===== src/rtl/calc_ctrl.sv =====
`default_nettype none
// ============================================================================
// Module   : calc_ctrl
// Purpose  : Moore FSM sequencing a 4-bit calculator datapath through
//            LOAD1 -> LOAD2 -> EXEC -> WB -> OUT for each go request.
//            Optional macro CALC_CTRL_STEP_EN adds a `step` input that gates
//            every transition out of a non-IDLE state.
// Revision : 1.0 - initial release
// ============================================================================
module calc_ctrl #(
  parameter int OUT_HOLD = 1
) (
  input  logic       clk,
  input  logic       rst,
`ifdef CALC_CTRL_STEP_EN
  input  logic       step,
`endif
  input  logic       go,
  input  logic [1:0] op,
  output logic [1:0] s1,
  output logic [1:0] wa,
  output logic       we,
  output logic [1:0] raa,
  output logic       rea,
  output logic [1:0] rab,
  output logic       reb,
  output logic [1:0] c,
  output logic       s2,
  output logic       busy,
  output logic       done,
  output logic [2:0] state
);

  typedef enum logic [2:0] {
    IDLE  = 3'd0,
    LOAD1 = 3'd1,
    LOAD2 = 3'd2,
    EXEC  = 3'd3,
    WB    = 3'd4,
    OUT   = 3'd5
  } state_t;

  localparam logic [3:0] HOLD_LAST = 4'(OUT_HOLD - 1);

  state_t     cur_state;
  state_t     nxt_state;
  logic [1:0] op_reg;
  logic [1:0] op_nxt;
  logic [3:0] hold_cnt;
  logic [3:0] hold_nxt;
  logic       advance;

`ifdef CALC_CTRL_STEP_EN
  // Non-IDLE states only move when the stepper allows it.
  assign advance = step;
`else
  assign advance = 1'b1;
`endif

  // State, captured op and OUT hold counter registers.
  always_ff @(posedge clk or posedge rst) begin
    if (rst) begin
      cur_state <= IDLE;
      op_reg    <= 2'b00;
      hold_cnt  <= 4'd0;
    end else begin
      cur_state <= nxt_state;
      op_reg    <= op_nxt;
      hold_cnt  <= hold_nxt;
    end
  end

  // Next-state logic; illegal codes fall back to IDLE unconditionally.
  always_comb begin
    nxt_state = cur_state;
    op_nxt    = op_reg;
    hold_nxt  = hold_cnt;
    case (cur_state)
      IDLE: begin
        if (go) begin
          nxt_state = LOAD1;
          op_nxt    = op;
        end
      end
      LOAD1: if (advance) nxt_state = LOAD2;
      LOAD2: if (advance) nxt_state = EXEC;
      EXEC:  if (advance) nxt_state = WB;
      WB:    if (advance) nxt_state = OUT;
      OUT: begin
        if (advance) begin
          if (hold_cnt == HOLD_LAST) begin
            nxt_state = IDLE;
            hold_nxt  = 4'd0;
          end else begin
            hold_nxt  = hold_cnt + 4'd1;
          end
        end
      end
      default: begin
        nxt_state = IDLE;
        hold_nxt  = 4'd0;
      end
    endcase
  end

  // Moore output decode from registered state and registered op only.
  always_comb begin
    s1   = 2'b00;
    wa   = 2'b00;
    we   = 1'b0;
    raa  = 2'b00;
    rea  = 1'b0;
    rab  = 2'b00;
    reb  = 1'b0;
    c    = 2'b00;
    s2   = 1'b0;
    busy = 1'b0;
    done = 1'b0;
    case (cur_state)
      LOAD1: begin
        busy = 1'b1;
        s1   = 2'b11;
        wa   = 2'b01;
        we   = 1'b1;
      end
      LOAD2: begin
        busy = 1'b1;
        s1   = 2'b10;
        wa   = 2'b10;
        we   = 1'b1;
      end
      EXEC: begin
        busy = 1'b1;
        raa  = 2'b01;
        rea  = 1'b1;
        rab  = 2'b10;
        reb  = 1'b1;
        c    = op_reg;
      end
      WB: begin
        busy = 1'b1;
        raa  = 2'b01;
        rea  = 1'b1;
        rab  = 2'b10;
        reb  = 1'b1;
        c    = op_reg;
        s1   = 2'b00;
        wa   = 2'b11;
        we   = 1'b1;
      end
      OUT: begin
        busy = 1'b1;
        raa  = 2'b11;
        rea  = 1'b1;
        s2   = 1'b1;
        done = (hold_cnt == HOLD_LAST);
      end
      default: begin
        busy = 1'b0;
      end
    endcase
  end

  assign state = cur_state;

endmodule
`default_nettype wire


===== config.mk =====
export PLATFORM = asap7
export DESIGN_NAME = calc_ctrl
export DESIGN_NICKNAME = d
export VERILOG_FILES = /design/src/rtl/calc_ctrl.sv
export SDC_FILE = /design/constraint.sdc
export NUM_CORES = 1
export LEC_CHECK = 0
export ABC_AREA = 1
export BUFFER_PORTS_ARGS = -buffer_cell BUFx4_ASAP7_75t_R
export CAP_MARGIN = 20
export CORE_MARGIN = 1
export CORE_UTILIZATION = 50
export CORNER = WC
export DETAILED_ROUTE_END_ITERATION = 8
export PLACE_DENSITY = 0.87
export RECOVER_POWER = 25
export SLEW_MARGIN = 20
export SYNTH_ARGS = -nofsm -noshare
export SYNTH_HDL_FRONTEND = slang
export SYNTH_SLANG_ARGS = --single-unit

===== constraint.sdc =====
# times in ps, capacitances in fF
create_clock -name clk -period 960 [get_ports clk]
set_clock_uncertainty 20 [all_clocks]
set_input_delay 96 -clock clk [delete_from_list [all_inputs] [get_ports clk]]
set_output_delay 96 -clock clk [all_outputs]
set_load 1 [all_outputs]

===== asap7_excerpts/config.mk =====
# Some lines of asap7/config.mk
# The design's config.mk overrides what is set with ?=.
export DONT_USE_CELLS          = *x1p*_ASAP7* *xp*_ASAP7*
export DONT_USE_CELLS          += SDF* ICG*
export PLACE_DENSITY ?= 0.60
export MIN_ROUTING_LAYER       ?= M2
export MIN_CLK_ROUTING_LAYER   ?= M4
export MAX_ROUTING_LAYER       ?= M7

===== asap7_excerpts/tech.lef =====
# Some lines of asap7/lef/asap7_tech_1x_201209.lef
LAYER M1
  TYPE ROUTING ;
  DIRECTION VERTICAL ;
  PITCH 0.036 ;
  WIDTH 0.018 ;
END M1
LAYER M2
  TYPE ROUTING ;
  DIRECTION HORIZONTAL ;
  WIDTH 0.018 ;
  PITCH 0.045 0.036 ;
END M2
LAYER M3
  TYPE ROUTING ;
  DIRECTION VERTICAL ;
  PITCH 0.036 ;
  WIDTH 0.018 ;
END M3
LAYER M4
  TYPE ROUTING ;
  DIRECTION HORIZONTAL ;
  PITCH 0.048 ;
  WIDTH 0.024 ;
END M4
LAYER M5
  TYPE ROUTING ;
  DIRECTION VERTICAL ;
  PITCH 0.048 ;
  WIDTH 0.024 ;
END M5
LAYER M6
  TYPE ROUTING ;
  DIRECTION HORIZONTAL ;
  PITCH 0.064 ;
  WIDTH 0.032 ;
END M6
LAYER M7
  TYPE ROUTING ;
  DIRECTION VERTICAL ;
  PITCH 0.064 ;
  WIDTH 0.032 ;
  TYPE ROUTING ;
  DIRECTION VERTICAL ;
END M7
# Some lines of asap7/lef/asap7sc7p5t_28_R_1x_220121a.lef
SITE asap7sc7p5t
  CLASS CORE ;
  SIZE 0.054 BY 0.270 ;
END asap7sc7p5t

===== asap7_excerpts/setRC.tcl =====
# Some lines of asap7/setRC.tcl
# Resistance in kohm and capacitance in fF, per um of wire. Final timing uses extracted values instead.
set_layer_rc -layer M2 -resistance 4.62311E-02 -capacitance 1.84542E-01
set_layer_rc -layer M3 -resistance 3.63251E-02 -capacitance 1.53955E-01
set_layer_rc -layer M4 -resistance 2.03083E-02 -capacitance 1.89434E-01
set_layer_rc -layer M5 -resistance 1.93005E-02 -capacitance 1.71593E-01
set_layer_rc -layer M6 -resistance 1.18619E-02 -capacitance 1.76146E-01
set_layer_rc -layer M7 -resistance 1.25311E-02 -capacitance 1.47030E-01
set_wire_rc -signal -resistance 3.23151E-02 -capacitance 1.73323E-01
set_wire_rc -clock -resistance 5.13971E-02 -capacitance 1.44549E-01

===== asap7_excerpts/cells.lib =====
/* Parts of the Liberty data used for synthesis and timing (excerpt, values as in the source).
   Cells: for some kinds of gate, the type with the most instances after synthesis of the first run.
   Some cells of the worst setup path after synthesis of the first run are included. Some of that
   path's arcs have their delay table, with only the index points near the path's slews and loads.
   All files have the units and conditions of the first. Everything else is left out. */
/* asap7/lib/NLDM/asap7sc7p5t_INVBUF_RVT_SS_nldm_220122.lib.gz */
library (asap7sc7p5t_INVBUF_RVT_SS_nldm_211120) {
  delay_model : table_lookup;
  capacitive_load_unit (1,ff);
  leakage_power_unit : "1pW";
  time_unit : "1ps";
  voltage_unit : "1V";
  input_threshold_pct_fall : 50;
  input_threshold_pct_rise : 50;
  nom_temperature : 100;
  nom_voltage : 0.63;
  output_threshold_pct_fall : 50;
  output_threshold_pct_rise : 50;
  slew_lower_threshold_pct_fall : 10;
  slew_lower_threshold_pct_rise : 10;
  slew_upper_threshold_pct_fall : 90;
  slew_upper_threshold_pct_rise : 90;
  operating_conditions (PVT_0P63V_100C) {
    process : 1;
    temperature : 100;
    voltage : 0.63;
  }
  lu_table_template (delay_template_7x7_x1) {
    variable_1 : input_net_transition;
    variable_2 : total_output_net_capacitance;
  }
  cell (BUFx2_ASAP7_75t_R) {
    area : 0.0729;
    pin (Y) {
      direction : output;
      function : "A";
      timing () {
        related_pin : "A";
        timing_sense : positive_unate;
        timing_type : combinational;
        cell_rise (delay_template_7x7_x1) {
          index_1 ("20, 40, 80");
          index_2 ("1.44, 2.88");
          values ( \
            "29.897, 35.1704", \
            "36.702, 41.9959", \
            "46.8935, 52.3365" \
          );
        }
      }
    }
    pin (A) {
      direction : input;
      capacitance : 0.5065;
      rise_capacitance : 0.5065;
      fall_capacitance : 0.506375;
    }
  }
  cell (INVx1_ASAP7_75t_R) {
    area : 0.04374;
    leakage_power () {
      value : 707.158;
    }
    pin (Y) {
      direction : output;
      function : "!A";
      timing () {
        related_pin : "A";
        timing_sense : negative_unate;
        timing_type : combinational;
        cell_rise (delay_template_7x7_x1) {
          index_1 ("10, 20, 40");
          index_2 ("0.72, 1.44, 2.88");
          values ( \
            "11.7055, 16.4251, 25.6911", \
            "15.21, 20.0288, 29.3156", \
            "20.1677, 26.8262, 36.9058" \
          );
        }
      }
    }
    pin (A) {
      direction : input;
      capacitance : 0.578766;
      rise_capacitance : 0.578766;
      fall_capacitance : 0.578112;
    }
  }
}
/* asap7/lib/NLDM/asap7sc7p5t_OA_RVT_SS_nldm_211120.lib.gz */
library (asap7sc7p5t_OA_RVT_SS_nldm_211120) {
  lu_table_template (delay_template_7x7_x1) {
    variable_1 : input_net_transition;
    variable_2 : total_output_net_capacitance;
  }
  cell (OA21x2_ASAP7_75t_R) {
    area : 0.10206;
    pin (Y) {
      direction : output;
      function : "(A1 * B) + (A2 * B)";
      timing () {
        related_pin : "A2";
        timing_sense : positive_unate;
        timing_type : combinational;
        cell_fall (delay_template_7x7_x1) {
          index_1 ("80, 160");
          index_2 ("1.44, 2.88");
          values ( \
            "56.8295, 62.3002", \
            "70.5312, 76.339" \
          );
        }
      }
    }
    pin (A1) {
      direction : input;
      capacitance : 0.513005;
      rise_capacitance : 0.508331;
      fall_capacitance : 0.513005;
    }
    pin (A2) {
      direction : input;
      capacitance : 0.542924;
      rise_capacitance : 0.542924;
      fall_capacitance : 0.542145;
    }
    pin (B) {
      direction : input;
      capacitance : 0.531608;
      rise_capacitance : 0.531608;
      fall_capacitance : 0.525547;
    }
  }
  cell (OAI21x1_ASAP7_75t_R) {
    area : 0.11664;
    leakage_power () {
      value : 1909.21;
    }
    pin (Y) {
      direction : output;
      function : "(!A1 * !A2) + (!B)";
    }
    pin (A1) {
      direction : input;
      capacitance : 1.02824;
      rise_capacitance : 1.02824;
      fall_capacitance : 1.01848;
    }
    pin (A2) {
      direction : input;
      capacitance : 0.874367;
      rise_capacitance : 0.874367;
      fall_capacitance : 0.872499;
    }
    pin (B) {
      direction : input;
      capacitance : 1.16756;
      rise_capacitance : 1.16664;
      fall_capacitance : 1.16756;
    }
  }
}
/* asap7/lib/NLDM/asap7sc7p5t_SEQ_RVT_SS_nldm_220123.lib */
library (asap7sc7p5t_SEQ_RVT_SS_nldm_220123) {
  lu_table_template (delay_template_7x7) {
    variable_1 : input_net_transition;
    variable_2 : total_output_net_capacitance;
  }
  cell (DFFASRHQNx1_ASAP7_75t_R) {
    area : 0.37908;
    leakage_power () {
      value : 4004.39;
    }
    pin (QN) {
      direction : output;
      function : "IQN";
      timing () {
        related_pin : "CLK";
        timing_sense : non_unate;
        timing_type : rising_edge;
        cell_fall (delay_template_7x7) {
          index_1 ("5, 10");
          index_2 ("5.76, 11.52");
          values ( \
            "124.444, 157.11", \
            "126.286, 158.988" \
          );
        }
      }
    }
    pin (CLK) {
      direction : input;
      capacitance : 0.433982;
      rise_capacitance : 0.433982;
      fall_capacitance : 0.433396;
    }
    pin (D) {
      direction : input;
      capacitance : 0.527811;
      rise_capacitance : 0.527811;
      fall_capacitance : 0.521693;
    }
    pin (RESETN) {
      direction : input;
      capacitance : 0.704025;
      rise_capacitance : 0.704025;
      fall_capacitance : 0.701066;
    }
    pin (SETN) {
      direction : input;
      capacitance : 1.02641;
      rise_capacitance : 1.02641;
      fall_capacitance : 1.0259;
    }
    ff (IQN,IQNN) {
      clear : "!SETN";
      clocked_on : "CLK";
      next_state : "!D";
      preset : "!RESETN";
    }
  }
}
/* asap7/lib/NLDM/asap7sc7p5t_SIMPLE_RVT_SS_nldm_211120.lib.gz */
library (asap7sc7p5t_SIMPLE_RVT_SS_nldm_211120) {
  lu_table_template (delay_template_7x7_x1) {
    variable_1 : input_net_transition;
    variable_2 : total_output_net_capacitance;
  }
  cell (NAND2x1_ASAP7_75t_R) {
    area : 0.08748;
    leakage_power () {
      value : 1019.9;
    }
    pin (Y) {
      direction : output;
      function : "(!A) + (!B)";
      timing () {
        related_pin : "B";
        timing_sense : negative_unate;
        timing_type : combinational;
        cell_rise (delay_template_7x7_x1) {
          index_1 ("20, 40");
          index_2 ("1.44, 2.88");
          values ( \
            "22.3197, 31.8669", \
            "29.3877, 39.2225" \
          );
        }
      }
    }
    pin (A) {
      direction : input;
      capacitance : 0.924899;
      rise_capacitance : 0.924899;
      fall_capacitance : 0.89242;
    }
    pin (B) {
      direction : input;
      capacitance : 0.924444;
      rise_capacitance : 0.924352;
      fall_capacitance : 0.924444;
    }
  }
  cell (NAND2x2_ASAP7_75t_R) {
    area : 0.1458;
    pin (Y) {
      direction : output;
      function : "(!A) + (!B)";
      timing () {
        related_pin : "B";
        timing_sense : negative_unate;
        timing_type : combinational;
        cell_fall (delay_template_7x7_x1) {
          index_1 ("10, 20, 40");
          index_2 ("2.88, 5.76, 11.52");
          values ( \
            "14.2181, 20.6181, 33.2933", \
            "17.4987, 23.9014, 36.5206", \
            "22.8616, 30.7435, 43.6297" \
          );
        }
      }
    }
    pin (A) {
      direction : input;
      capacitance : 1.79122;
      rise_capacitance : 1.79122;
      fall_capacitance : 1.73033;
    }
    pin (B) {
      direction : input;
      capacitance : 1.91095;
      rise_capacitance : 1.91095;
      fall_capacitance : 1.90864;
    }
  }
  cell (NOR2x1_ASAP7_75t_R) {
    area : 0.08748;
    leakage_power () {
      value : 1352.53;
    }
    pin (Y) {
      direction : output;
      function : "(!A * !B)";
    }
    pin (A) {
      direction : input;
      capacitance : 0.940205;
      rise_capacitance : 0.913092;
      fall_capacitance : 0.940205;
    }
    pin (B) {
      direction : input;
      capacitance : 0.955654;
      rise_capacitance : 0.955654;
      fall_capacitance : 0.953931;
    }
  }
}

-- After elaboration in Yosys (flattened, before gate mapping)
Cells that the tools add are included.
- add/subtract/negate cells: 1
- multipliers: 0
- div/mod/pow operators: 0
- order comparisons: 0
- eq/ne operators: 7
- shift-type cells: 0
- muxes and demuxes: 16
- bitwise gates (word level): 0
- reductions and logical operators: 9
- operator list (cell ; count):
    3-bit case mux with 6 select lines ; 1
    5-bit OR reduction ; 2
    2-bit case mux with 2 select lines ; 2
    4-bit case mux with 2 select lines ; 1
    3-bit by 2-bit equality test with 1-bit output (second input constant) ; 2
    3-bit equality test (second input constant) ; 2
    1-bit two-way mux ; 6
    3-bit two-way mux ; 2
    2-bit case mux with 3 select lines ; 1
    3-bit OR reduction ; 2
    4-bit by 1-bit adder with 4-bit output (second input constant) ; 1
    4-bit logical NOT ; 1
    2-bit two-way mux ; 2
    4-bit two-way mux ; 1
    2-bit != test (second input constant) ; 2
    2-bit AND reduction ; 2
    3-bit by 1-bit equality test with 1-bit output (second input constant) ; 1
    3-bit logical NOT ; 1
    2-bit OR reduction ; 1
- flip-flop bits (word level): 9
- bits in latches: 0
- RAM bits: 0
- bits in read-only memories: 0
- input bits: 5
- output and inout port bits: 19
- logic and storage cells: 36
- memories kept: 0

-- Logic depth before layout (Yosys ltp)
Gate-level depths: netlist of the first run.
- word-level depth: 3
- mapped depth: 6
- gate-level depth less buffers: 5

-- Least setup slack after synthesis of the first run
OpenSTA, ideal clock, no wires.
- kind: register -> output
- start: reg cur_state[1], in the netlist state[1]
- end: out raa[0]
- arrival time: 301.8 ps
- data required time: 844.0 ps
- slack: 542.2 ps
- cell stages (with the launch flop): 6
- path buffers: 1
- path through: DFFASRHQNx1 OA21x2 INVx1 NAND2x2 NAND2x1 BUFx2
- word-level cells in the longest chain between the ends: 3
- elaborated cells on any way between the ends: 5
- those cells by class: eq/ne (3); mux (1); reduce/logical (1)
- ends and longest elaborated chain (element ; line ; source):
    from (decl) ; 45 ; state_t cur_state;
    from (signal assigned) ; 67 ; cur_state <= nxt_state;
    3-bit equality test / 3-bit by 2-bit equality test with 1-bit output (equally long branches) ; 119 ; case (cur_state)
    2-bit OR reduction (no source line) ; -- ;
    2-bit case mux with 2 select lines * ; 119 ;
    to (decl) ; 23 ; output logic [1:0] raa,
Mark *: on every way between the ends. The rest lies on a longest branch, timed or not.

-- Worst setup path after layout of the first run
- start: reg cur_state[0], in the netlist state[0]
- end: out rab[1]
- word-level cells in the longest chain between the ends: 3
- elaborated cells on any way between the ends: 4
- those cells by class: eq/ne (2); mux (1); reduce/logical (1)
- ends and longest elaborated chain (element ; line ; source):
    3-bit equality test / 3-bit by 2-bit equality test with 1-bit output (equally long branches) ; 119 ;
    2-bit OR reduction (no source line) * ; -- ;
    2-bit two-way mux * ; 119 ;
    to (decl) ; 25 ; output logic [1:0] rab,
Marks and branches as above.

-- Use of the excerpt's cells after synthesis of the first run
- cells by type (cell ; count ; area of all instances (um^2)):
    INVx1 ; 13 ; 0.569
    DFFASRHQNx1 ; 9 ; 3.412
    NOR2x1 ; 8 ; 0.700
    OAI21x1 ; 7 ; 0.816
    NAND2x1 ; 7 ; 0.612
    BUFx2 ; 5 ; 0.364
    NAND2x2 ; 3 ; 0.437
    OA21x2 ; 1 ; 0.102
    types not in the excerpt (16) ; 27 ; 2.829
    total ; 80 ; 9.842

-- Slew, load and delay along the worst setup path after synthesis of the first run
OpenSTA, ideal clock, no wires.
- kind: register -> output
- clock arrival at the launching flip-flop: 0.0 ps
- arc by arc (cell ; pins ; edge in and out ; input transition (ps) ; output load (fF) ; arc delay (ps) ; arrival at the output (ps)):
    DFFASRHQNx1 ; CLK -> QN ; rise -> fall ; 0.0 ; 6.53 ; 127.0 ; 127.0
    OA21x2 ; A2 -> Y ; fall -> fall ; 93.9 ; 2.01 ; 61.4 ; 188.4
    INVx1 ; A -> Y ; fall -> rise ; 23.4 ; 1.91 ; 24.2 ; 212.6
    NAND2x2 ; B -> Y ; rise -> fall ; 33.1 ; 5.54 ; 27.8 ; 240.4
    NAND2x1 ; B -> Y ; fall -> rise ; 34.4 ; 1.51 ; 27.8 ; 268.3
    BUFx2 ; A -> Y ; rise -> rise ; 35.3 ; 1.00 ; 33.5 ; 301.8
- arrival time: 301.8 ps
- data required time: 844.0 ps
- slack: 542.2 ps

==> impl_metrics.json, run 1 <==
{
  "largest_reg_flops": 4,
  "diodes": 0,
  "p_clk_frac": 0.124,
  "die_area_um2": 41.4,
  "p_switching_mw": 0.0298,
  "worst_hold_path_type": "in2async",
  "cts_hold_buf": 0,
  "reg2reg_to": "state[0]",
  "syn_area_um2": 9.84,
  "required_ps": 844,
  "fin_ws_ps": 443,
  "relSlewSlack": 0.536,
  "ctsResizeCount": 0,
  "cap_violations": 0,
  "p_int_mw": 0.0419,
  "vias": 671,
  "grt_pass1_vias": 678,
  "grt_first_pass_wirelength_um": 261,
  "fin_util": 0.697,
  "cts.path.max_buffers": 2,
  "gr-usage-m3": 0.106,
  "hold_viol": 0,
  "reg2reg_slack_ps": 593,
  "htreeDepth": 1,
  "clkSinkCount": 9,
  "synth_seq_area_share": 0.347,
  "port_buffers": 22,
  "dp_slack_ps": 509,
  "numCtsBuffers": 3,
  "cts.clk_slew.worst_paths_ps": 29,
  "post-route-period-util": 0.539,
  "crit_type": "reg2out",
  "fp.dieW_um": 6.44,
  "grt-busiest-layer": "M3",
  "use_m2": 0.0850,
  "remaining_drc_errors": 0,
  "cts_tree": "built",
  "ir_drop_v": 0.00228,
  "hold_slack_ps": 50.3,
  "cts_setup_buffers": 0,
  "drt_iter0_markers": 12,
  "finalSetupViolations": 0,
  "io_pins": 24,
  "drt-m2-wl_um": 49,
  "rsz0062_at_grt": "false",
  "status": "complete, no violations",
  "final_max_slew_viol_count": 0,
  "synth_cells": 80,
  "cp-start-kind": "flop",
  "insertion_delay_ps": 57,
  "p_per_area_nw_per_um2": 5450,
  "place_hpwl_um": 145,
  "core_um2": 18.9,
  "tightest_slew_ps": 149,
  "p_comb_frac": 0.657,
  "rows": 16,
  "area_delta_synth_final_pct": 33.8,
  "m4_usage": 0.0242,
  "wl_um": 155,
  "wl_m3_um": 81,
  "r2r_start": "state[0]",
  "worst_r2r_path_depth": 5,
  "switching_share": 0.415,
  "grtUsageTotal": 0.0490,
  "final_area_um2": 13.2,
  "seqPwrFrac": 0.219,
  "p_leak_nw": 146,
  "avgSynthCellArea_um2": 0.123,
  "fin_nets": 113,
  "cts_root_buffer": "BUFx2",
  "grt_overflow": 0,
  "drive_above_1_share": 0.383,
  "critPathMaxFanout": 6,
  "vias_per_cell": 4.83,
  "dpl-instance-area_um2": 12.7,
  "end_kind": "output port",
  "synth_cell_type_count": 24,
  "initial_core_util": 0.521,
  "wire_per_inst_um": 1.12,
  "m4_length_um": 18,
  "fmax_mhz": 1930,
  "cp.arrival_ps": 401,
  "gp_congestion": 0.462,
  "dr.pass1.iters": 2,
  "ant_nets": 0,
  "grt_max_degree": 10,
  "ys_warn_count": 1,
  "min_period_ps": 517,
  "setup-tns-final_ps": 0,
  "synth.ff_latch_count": 9,
  "die_h_um": 6.44
}
==> cells in the mapped netlist <==
cell / count / area (um2)
AND2x2: 3 / 0.262
AND3x1: 1 / 0.0875
AO21x1: 4 / 0.350
AO22x2: 1 / 0.146
AOI21x1: 3 / 0.350
BUFx2: 5 / 0.365
BUFx4f: 1 / 0.117
BUFx6f: 1 / 0.146
DFFASRHQNx1: 9 / 3.41
INVx1: 13 / 0.569
INVx2: 4 / 0.233
INVx4: 1 / 0.0875
INVx5: 1 / 0.102
NAND2x1: 7 / 0.612
NAND2x2: 3 / 0.437
NAND3x1: 2 / 0.321
NOR2x1: 8 / 0.700
NOR3x1: 1 / 0.160
NOR3x2: 1 / 0.292
OA21x2: 1 / 0.102
OAI21x1: 7 / 0.816
OR3x1: 1 / 0.0875
TIEHIx1: 1 / 0.0437
TIELOx1: 1 / 0.0437
==> area by class of cell <==
cell class | instances | area [um2]
Tap cell | 32 | 0.933
Fill cell | 119 | 5.73
Inverter | 19 | 0.991
Clock buffer | 4 | 0.423
Timing Repair Buffer | 22 | 2.25
Tie cell | 10 | 0.437
Sequential cell | 9 | 3.41
Multi-Input combinational cell | 43 | 4.72
==> cell families (layout without fill, tap and decap cells) <==
kind of cell,count (synthesis),count (layout),share of synthesized area
compound gates,16,16,0.179
buf+inv,26,45,0.164
flops,9,9,0.347
other cells,2,10,0.00889
simple gates,27,27,0.301
==> critical path: stages (launching register included) <==
cell         delay (ps)
DFFASRHQNx1         149
OA21x2               68
INVx1                23
NAND2x2              36
INVx1                24
BUFx4                43
==> worst max-delay path by stage <==
| stage | slack [ps] | cells after the start | from | end |
|---|---|---|---|---|
| after CTS | 441 | 5 | state[0] | raa[0] |
| after detailed placement | 509 | 5 | state[0] | raa[0] |
| final | 443 | 5 | state[0] | rab[1] |
| after floorplan | 542 | 5 | state[1] | raa[0] |
| after global placement | 517 | 5 | state[0] | rab[1] |
| after global routing | 428 | 5 | state[0] | raa[0] |
==> power by group through the flow <==
stage	clock network (mW)	registers (mW)	logic, mW
2_1_floorplan	0	0.0128	0.0339
3_5_place_dp	0	0.0159	0.0479
5_1_grt	0.00935	0.0160	0.0496
6_report	0.00891	0.0157	0.0472
3_3_place_gp	0	0.0158	0.0472
4_1_cts	0.00898	0.0157	0.0480
==> per-stage QoR <==
stage               total power [mW]  std cells
floorplan                     0.0467         88
detailed placement            0.0638        135
finish                        0.0718        139
CTS                           0.0727        139
global placement              0.0630        135
global route                  0.0749        139
==> cell usage in the layout, fill, tap and decap left out, drive strengths merged <==
master,synthesis,final
AND2,3,3
NOR3,2,2
OA21,1,1
NOR2,8,8
AO22,1,1
INV,19,19
TIEHI,1,9
AO21,4,4
TIELO,1,1
OR3,1,1
OAI21,7,7
DFFASRHQN,9,9
NAND2,10,10
AOI21,3,3
BUF,7,26
AND3,1,1
NAND3,2,2
==> per-layer routing <==
layer,up-vias,part of all wire
M1,278,-
M2,338,0.32
M3,41,0.52
M4,14,0.12
M5,0,0.039
M6,0,0
M7,-,0
No activity file was read; power rests on OpenSTA's default activity.
==> run 2, diff against run 1 <==
clock period = 530 ps   (was 960 ps; I/O delays follow)
==> run 2 against run 1 <==
Against the previous run: register-to-register slack worse by 430 ps; count of clock-buffer cells in the layout unchanged; non-clock buffer count unchanged; clock power up 81%; core utilization unchanged; first-iteration DRC count up 17%; worst setup slack worse by 390 ps; wire length up 0.65%; largest cell class unchanged.
==> impl_metrics.json, run 2 (synthesized netlist as in run 1, its figures left out) <==
{
  "status": "complete, no violations",
  "hold_viol": 0,
  "cts_hold_buf": 0,
  "fin_cells": 139,
  "rows": 16,
  "cts.path.max_buffers": 2,
  "post-route-period-util": 0.894,
  "die_area_um2": 41.4,
  "wire_per_inst_um": 1.12,
  "cap_violations": 0,
  "fp.dieW_um": 6.44,
  "final_area_um2": 13.2,
  "crit_type": "reg2out",
  "grt_pass1_vias": 672,
  "ant_nets": 0,
  "seq_area_um2": 3.41,
  "vias": 665,
  "remaining_drc_errors": 0,
  "path_buf_inv": 3,
  "placedCellCount": 135,
  "crit_path_top_delay_cell": "DFFASRHQNx1",
  "p_per_area_nw_per_um2": 9880,
  "p_leak_nw": 146,
  "cts.clk_slew.worst_paths_ps": 29,
  "n_fill_cell": 116,
  "fin_nets": 113,
  "critical_path.cell_chain": "OA21x2 -> INVx1 -> NAND2x2 -> INVx1 -> BUFx4",
  "layout_common_cells": "22 x BUFx4, 13 x INVx1, 9 x DFFASRHQNx1, 9 x TIEHIx1, 8 x NOR2x1",
  "grt_overflow": 0,
  "io_pins": 24,
  "cp-start-kind": "flop",
  "dpl-instance-area_um2": 12.7,
  "gp_congestion": 0.462,
  "multiInputGateArea_um2": 4.72,
  "cp_common_cell": "INVx1",
  "largest_reg_flops": 4,
  "tightest_slew_ps": 148,
  "totalPowerFinal_mw": 0.130,
  "core_um2": 18.9,
  "clkSinkCount": 9,
  "reg2reg_slack_ps": 160,
  "diodes": 0,
  "relSlewSlack": 0.537,
  "path_delay_family": "flip-flops",
  "cts_root_buffer": "BUFx2",
  "area_delta_synth_final_pct": 33.8,
  "ctsResizeCount": 0,
  "setup-tns-final_ps": 0,
  "insertion_delay_ps": 57,
  "numCtsBuffers": 3,
  "rsz0062_at_grt": "false",
  "dr.pass1.iters": 2,
  "place_hpwl_um": 143,
  "grt_max_degree": 10,
  "cts_setup_buffers": 0,
  "critPathMaxFanout": 6,
  "min_period_ps": 474,
  "port_buffers": 22,
  "cp.arrival_ps": 401,
  "cts_tree": "built",
  "initial_core_util": 0.521,
  "die_h_um": 6.44,
  "finalSetupViolations": 0,
  "ir_drop_v": 0.00402,
  "slowest_delay_ps": 149,
  "drive_above_1_share": 0.383,
  "fmax_mhz": 2110,
  "final_max_slew_viol_count": 0,
  "end_kind": "output port",
  "vias_per_cell": 4.78,
  "drt_iter0_markers": 14,
  "htreeDepth": 1,
  "final_common_cell": "BUFx4",
  "required_ps": 457,
  "grt_first_pass_wirelength_um": 262,
  "grtUsageTotal": 0.0493,
  "fin_ws_ps": 56.4,
  "dp_slack_ps": 123,
  "worst_hold_path_type": "in2async",
  "wl_um": 156
}
==> run 2: layout make-up <==
type,count,area share
Sequential cell,9,0.259
Tap cell,32,0.0709
Tie cell,10,0.0332
Multi-Input combinational cell,43,0.359
Inverter,19,0.0753
Clock buffer,4,0.0321
Timing Repair Buffer,22,0.171
==> run 2: power by group <==
part / switching (mW) / total (mW) / internal (mW)
Combinational: 0.0391 / 0.0855 / 0.0463
Clock: 0.00548 / 0.0161 / 0.0106
Sequential: 0.00960 / 0.0285 / 0.0188
==> run 2: layer usage <==
metal	global-route usage	vias to the layer above	wire length, um
M4	0.0242	14	19
M3	0.106	39	79
M7	0	-	0
M2	0.0841	335	49
M5	0.0269	0	7
M6	0	0	0
M1	-	277	-
==> run 2: per-stage QoR <==
stage	utilization	hold WS [ps]
floorplan	-	34.5
global placement	0.674	71.3
detailed placement	0.674	72.7
CTS	0.697	7.65
global route	0.697	8.94
finish	0.697	7.29
==> run 2: worst paths after layout <==
kind,from,end,cells past startpoint
worst max-delay path,state[0],rab[1],5
worst min-delay path,rst,hold_cnt[3],2
worst max register to register,state[0],state[0],5
worst min register to register,hold_cnt[3],hold_cnt[3],1
max in group asynchronous,rst,op_reg[0],2
min in group clk,op[1],op_reg[1],3
==> run 3, diff against run 2 <==
BUFFER_PORTS_ARGS = -buffer_cell BUFx2_ASAP7_75t_R   (was -buffer_cell BUFx4_ASAP7_75t_R)
CTS_BUF_LIST = BUFx4_ASAP7_75t_R BUFx8_ASAP7_75t_R   (was default)
==> run 3 against run 2 <==
Against the previous run: maximum frequency grew 0.44%; largest cell class unchanged; count of clock-buffer cells in the layout is the same; sequential share of layout area grew 0.89 points; power shrank 10%; final area shrank 3.3%; wire length is the same.
==> impl_metrics.json, run 3 (synthesized netlist as in run 1, its figures left out) <==
{
  "crit_path_top_delay_cell": "DFFASRHQNx1",
  "ant_nets": 0,
  "dr.pass1.iters": 2,
  "slowest_delay_ps": 145,
  "place_hpwl_um": 135,
  "gp_congestion": 0.459,
  "p_per_area_nw_per_um2": 9180,
  "grt_overflow": 0,
  "drt-m2-wl_um": 60,
  "worst_hold_path_type": "in2reg",
  "critPathMaxFanout": 6,
  "die_h_um": 6.44,
  "insertion_delay_ps": 67,
  "hold-path-cell-count": 3,
  "core_um2": 18.9,
  "cp-start-kind": "flop",
  "crit_type": "reg2out",
  "io_pins": 24,
  "end_kind": "output port",
  "area_delta_synth_final_pct": 29.3,
  "clkSinkCount": 9,
  "numCtsBuffers": 3,
  "m4_length_um": 10,
  "vias": 670,
  "relSlewSlack": 0.539,
  "cts_tree": "built",
  "cts_root_buffer": "BUFx4",
  "drt_iter0_markers": 15,
  "critical_path.cell_chain": "OA21x2 -> INVx1 -> NAND2x2 -> INVx1 -> BUFx2",
  "layout_common_cells": "25 x BUFx2, 13 x INVx1, 9 x DFFASRHQNx1, 9 x TIEHIx1, 8 x NOR2x1",
  "cp.arrival_ps": 399,
  "required_ps": 457,
  "worst_r2r_path_depth": 5,
  "grt_first_pass_wirelength_um": 261,
  "wl_m3_um": 74,
  "min-delay-start": "go",
  "drive_above_1_share": 0.400,
  "cts_hold_buf": 3,
  "min_period_ps": 472,
  "wl_um": 156,
  "final_common_cell": "BUFx2",
  "rows": 16,
  "remaining_drc_errors": 0,
  "fin_nets": 116,
  "totalPowerFinal_mw": 0.117,
  "whs_endpoint": "state[0]",
  "fmax_mhz": 2120,
  "cts.path.max_buffers": 2,
  "cts.clk_slew.worst_paths_ps": 21,
  "wire_per_inst_um": 1.10,
  "hold_viol": 0,
  "final_max_slew_viol_count": 0,
  "p_leak_nw": 126,
  "setup-tns-final_ps": 0,
  "ir_drop_v": 0.00447,
  "post-route-period-util": 0.890,
  "r2r_start": "state[0]",
  "final_area_um2": 12.7,
  "largest_reg_flops": 4,
  "die_area_um2": 41.4,
  "htreeDepth": 1,
  "reg2reg_to": "state[0]",
  "reg2reg_slack_ps": 166,
  "vias_per_cell": 4.72,
  "grt_max_degree": 10,
  "cp_common_cell": "INVx1",
  "dpl-instance-area_um2": 12.1,
  "cts_setup_buffers": 0,
  "grt_pass1_vias": 684,
  "fp.dieW_um": 6.44,
  "tightest_slew_ps": 147,
  "initial_core_util": 0.521,
  "diodes": 0,
  "ctsResizeCount": 0,
  "status": "complete, no violations",
  "port_buffers": 22,
  "grtUsageTotal": 0.0497,
  "finalSetupViolations": 0,
  "rsz0062_at_grt": "false",
  "cap_violations": 0
}
-- run 3: stage by stage --
step | hold slack (ps) | worst slack, ps | utilization | instances
final | 1.09 | 58.5 | 0.674 | 142
after global placement | 64.4 | 140 | 0.640 | 135
after floorplan | 34.5 | 155 | - | 88
after CTS | 1.00 | 59.0 | 0.674 | 142
after global routing | 2.79 | 49.7 | 0.674 | 142
after detailed placement | 65.0 | 134 | 0.640 | 135
-- run 3: area by class of cell --
class / count / area, um2
well taps: 32 / 0.933
clock buffers: 4 / 0.408
tie cells: 10 / 0.437
repair buffers: 25 / 1.82
flip-flops and latches: 9 / 3.41
fillers: 112 / 6.17
inverters: 19 / 0.991
multi-input cells: 43 / 4.72
-- run 3: report_power, final --
part / switching (mW) / leakage (nW) / internal (mW)
combinational: 0.0386 / 101 / 0.0340
sequential: 0.00970 / 18.8 / 0.0189
clock: 0.00514 / 6.60 / 0.0105
-- run 3: layer usage --
metal  vias to the layer above  part of all wire  global-route usage
M2                         342              0.38              0.0978
M4                          16             0.064              0.0192
M6                           0                 0                   0
M5                           0             0.058              0.0321
M1                         283                 -                   -
M3                          29              0.47              0.0965
M7                           -                 0                   0
-- run 3: how the worst max path moves through the flow --
stage,from,to,cells after the start
6_report,state[0],rab[1],5
5_1_grt,state[0],raa[0],5
4_1_cts,state[0],rab[1],5
3_5_place_dp,state[0],rab[1],5
3_3_place_gp,state[0],rab[1],5
2_1_floorplan,state[1],raa[0],5
-- run 3: critical path, delay by kind of cell, from the launching register on --
kind / cells / cell delay, ps
compound gates: 1 / 68
buf+inv: 3 / 81
flops: 1 / 145
simple gates: 1 / 36
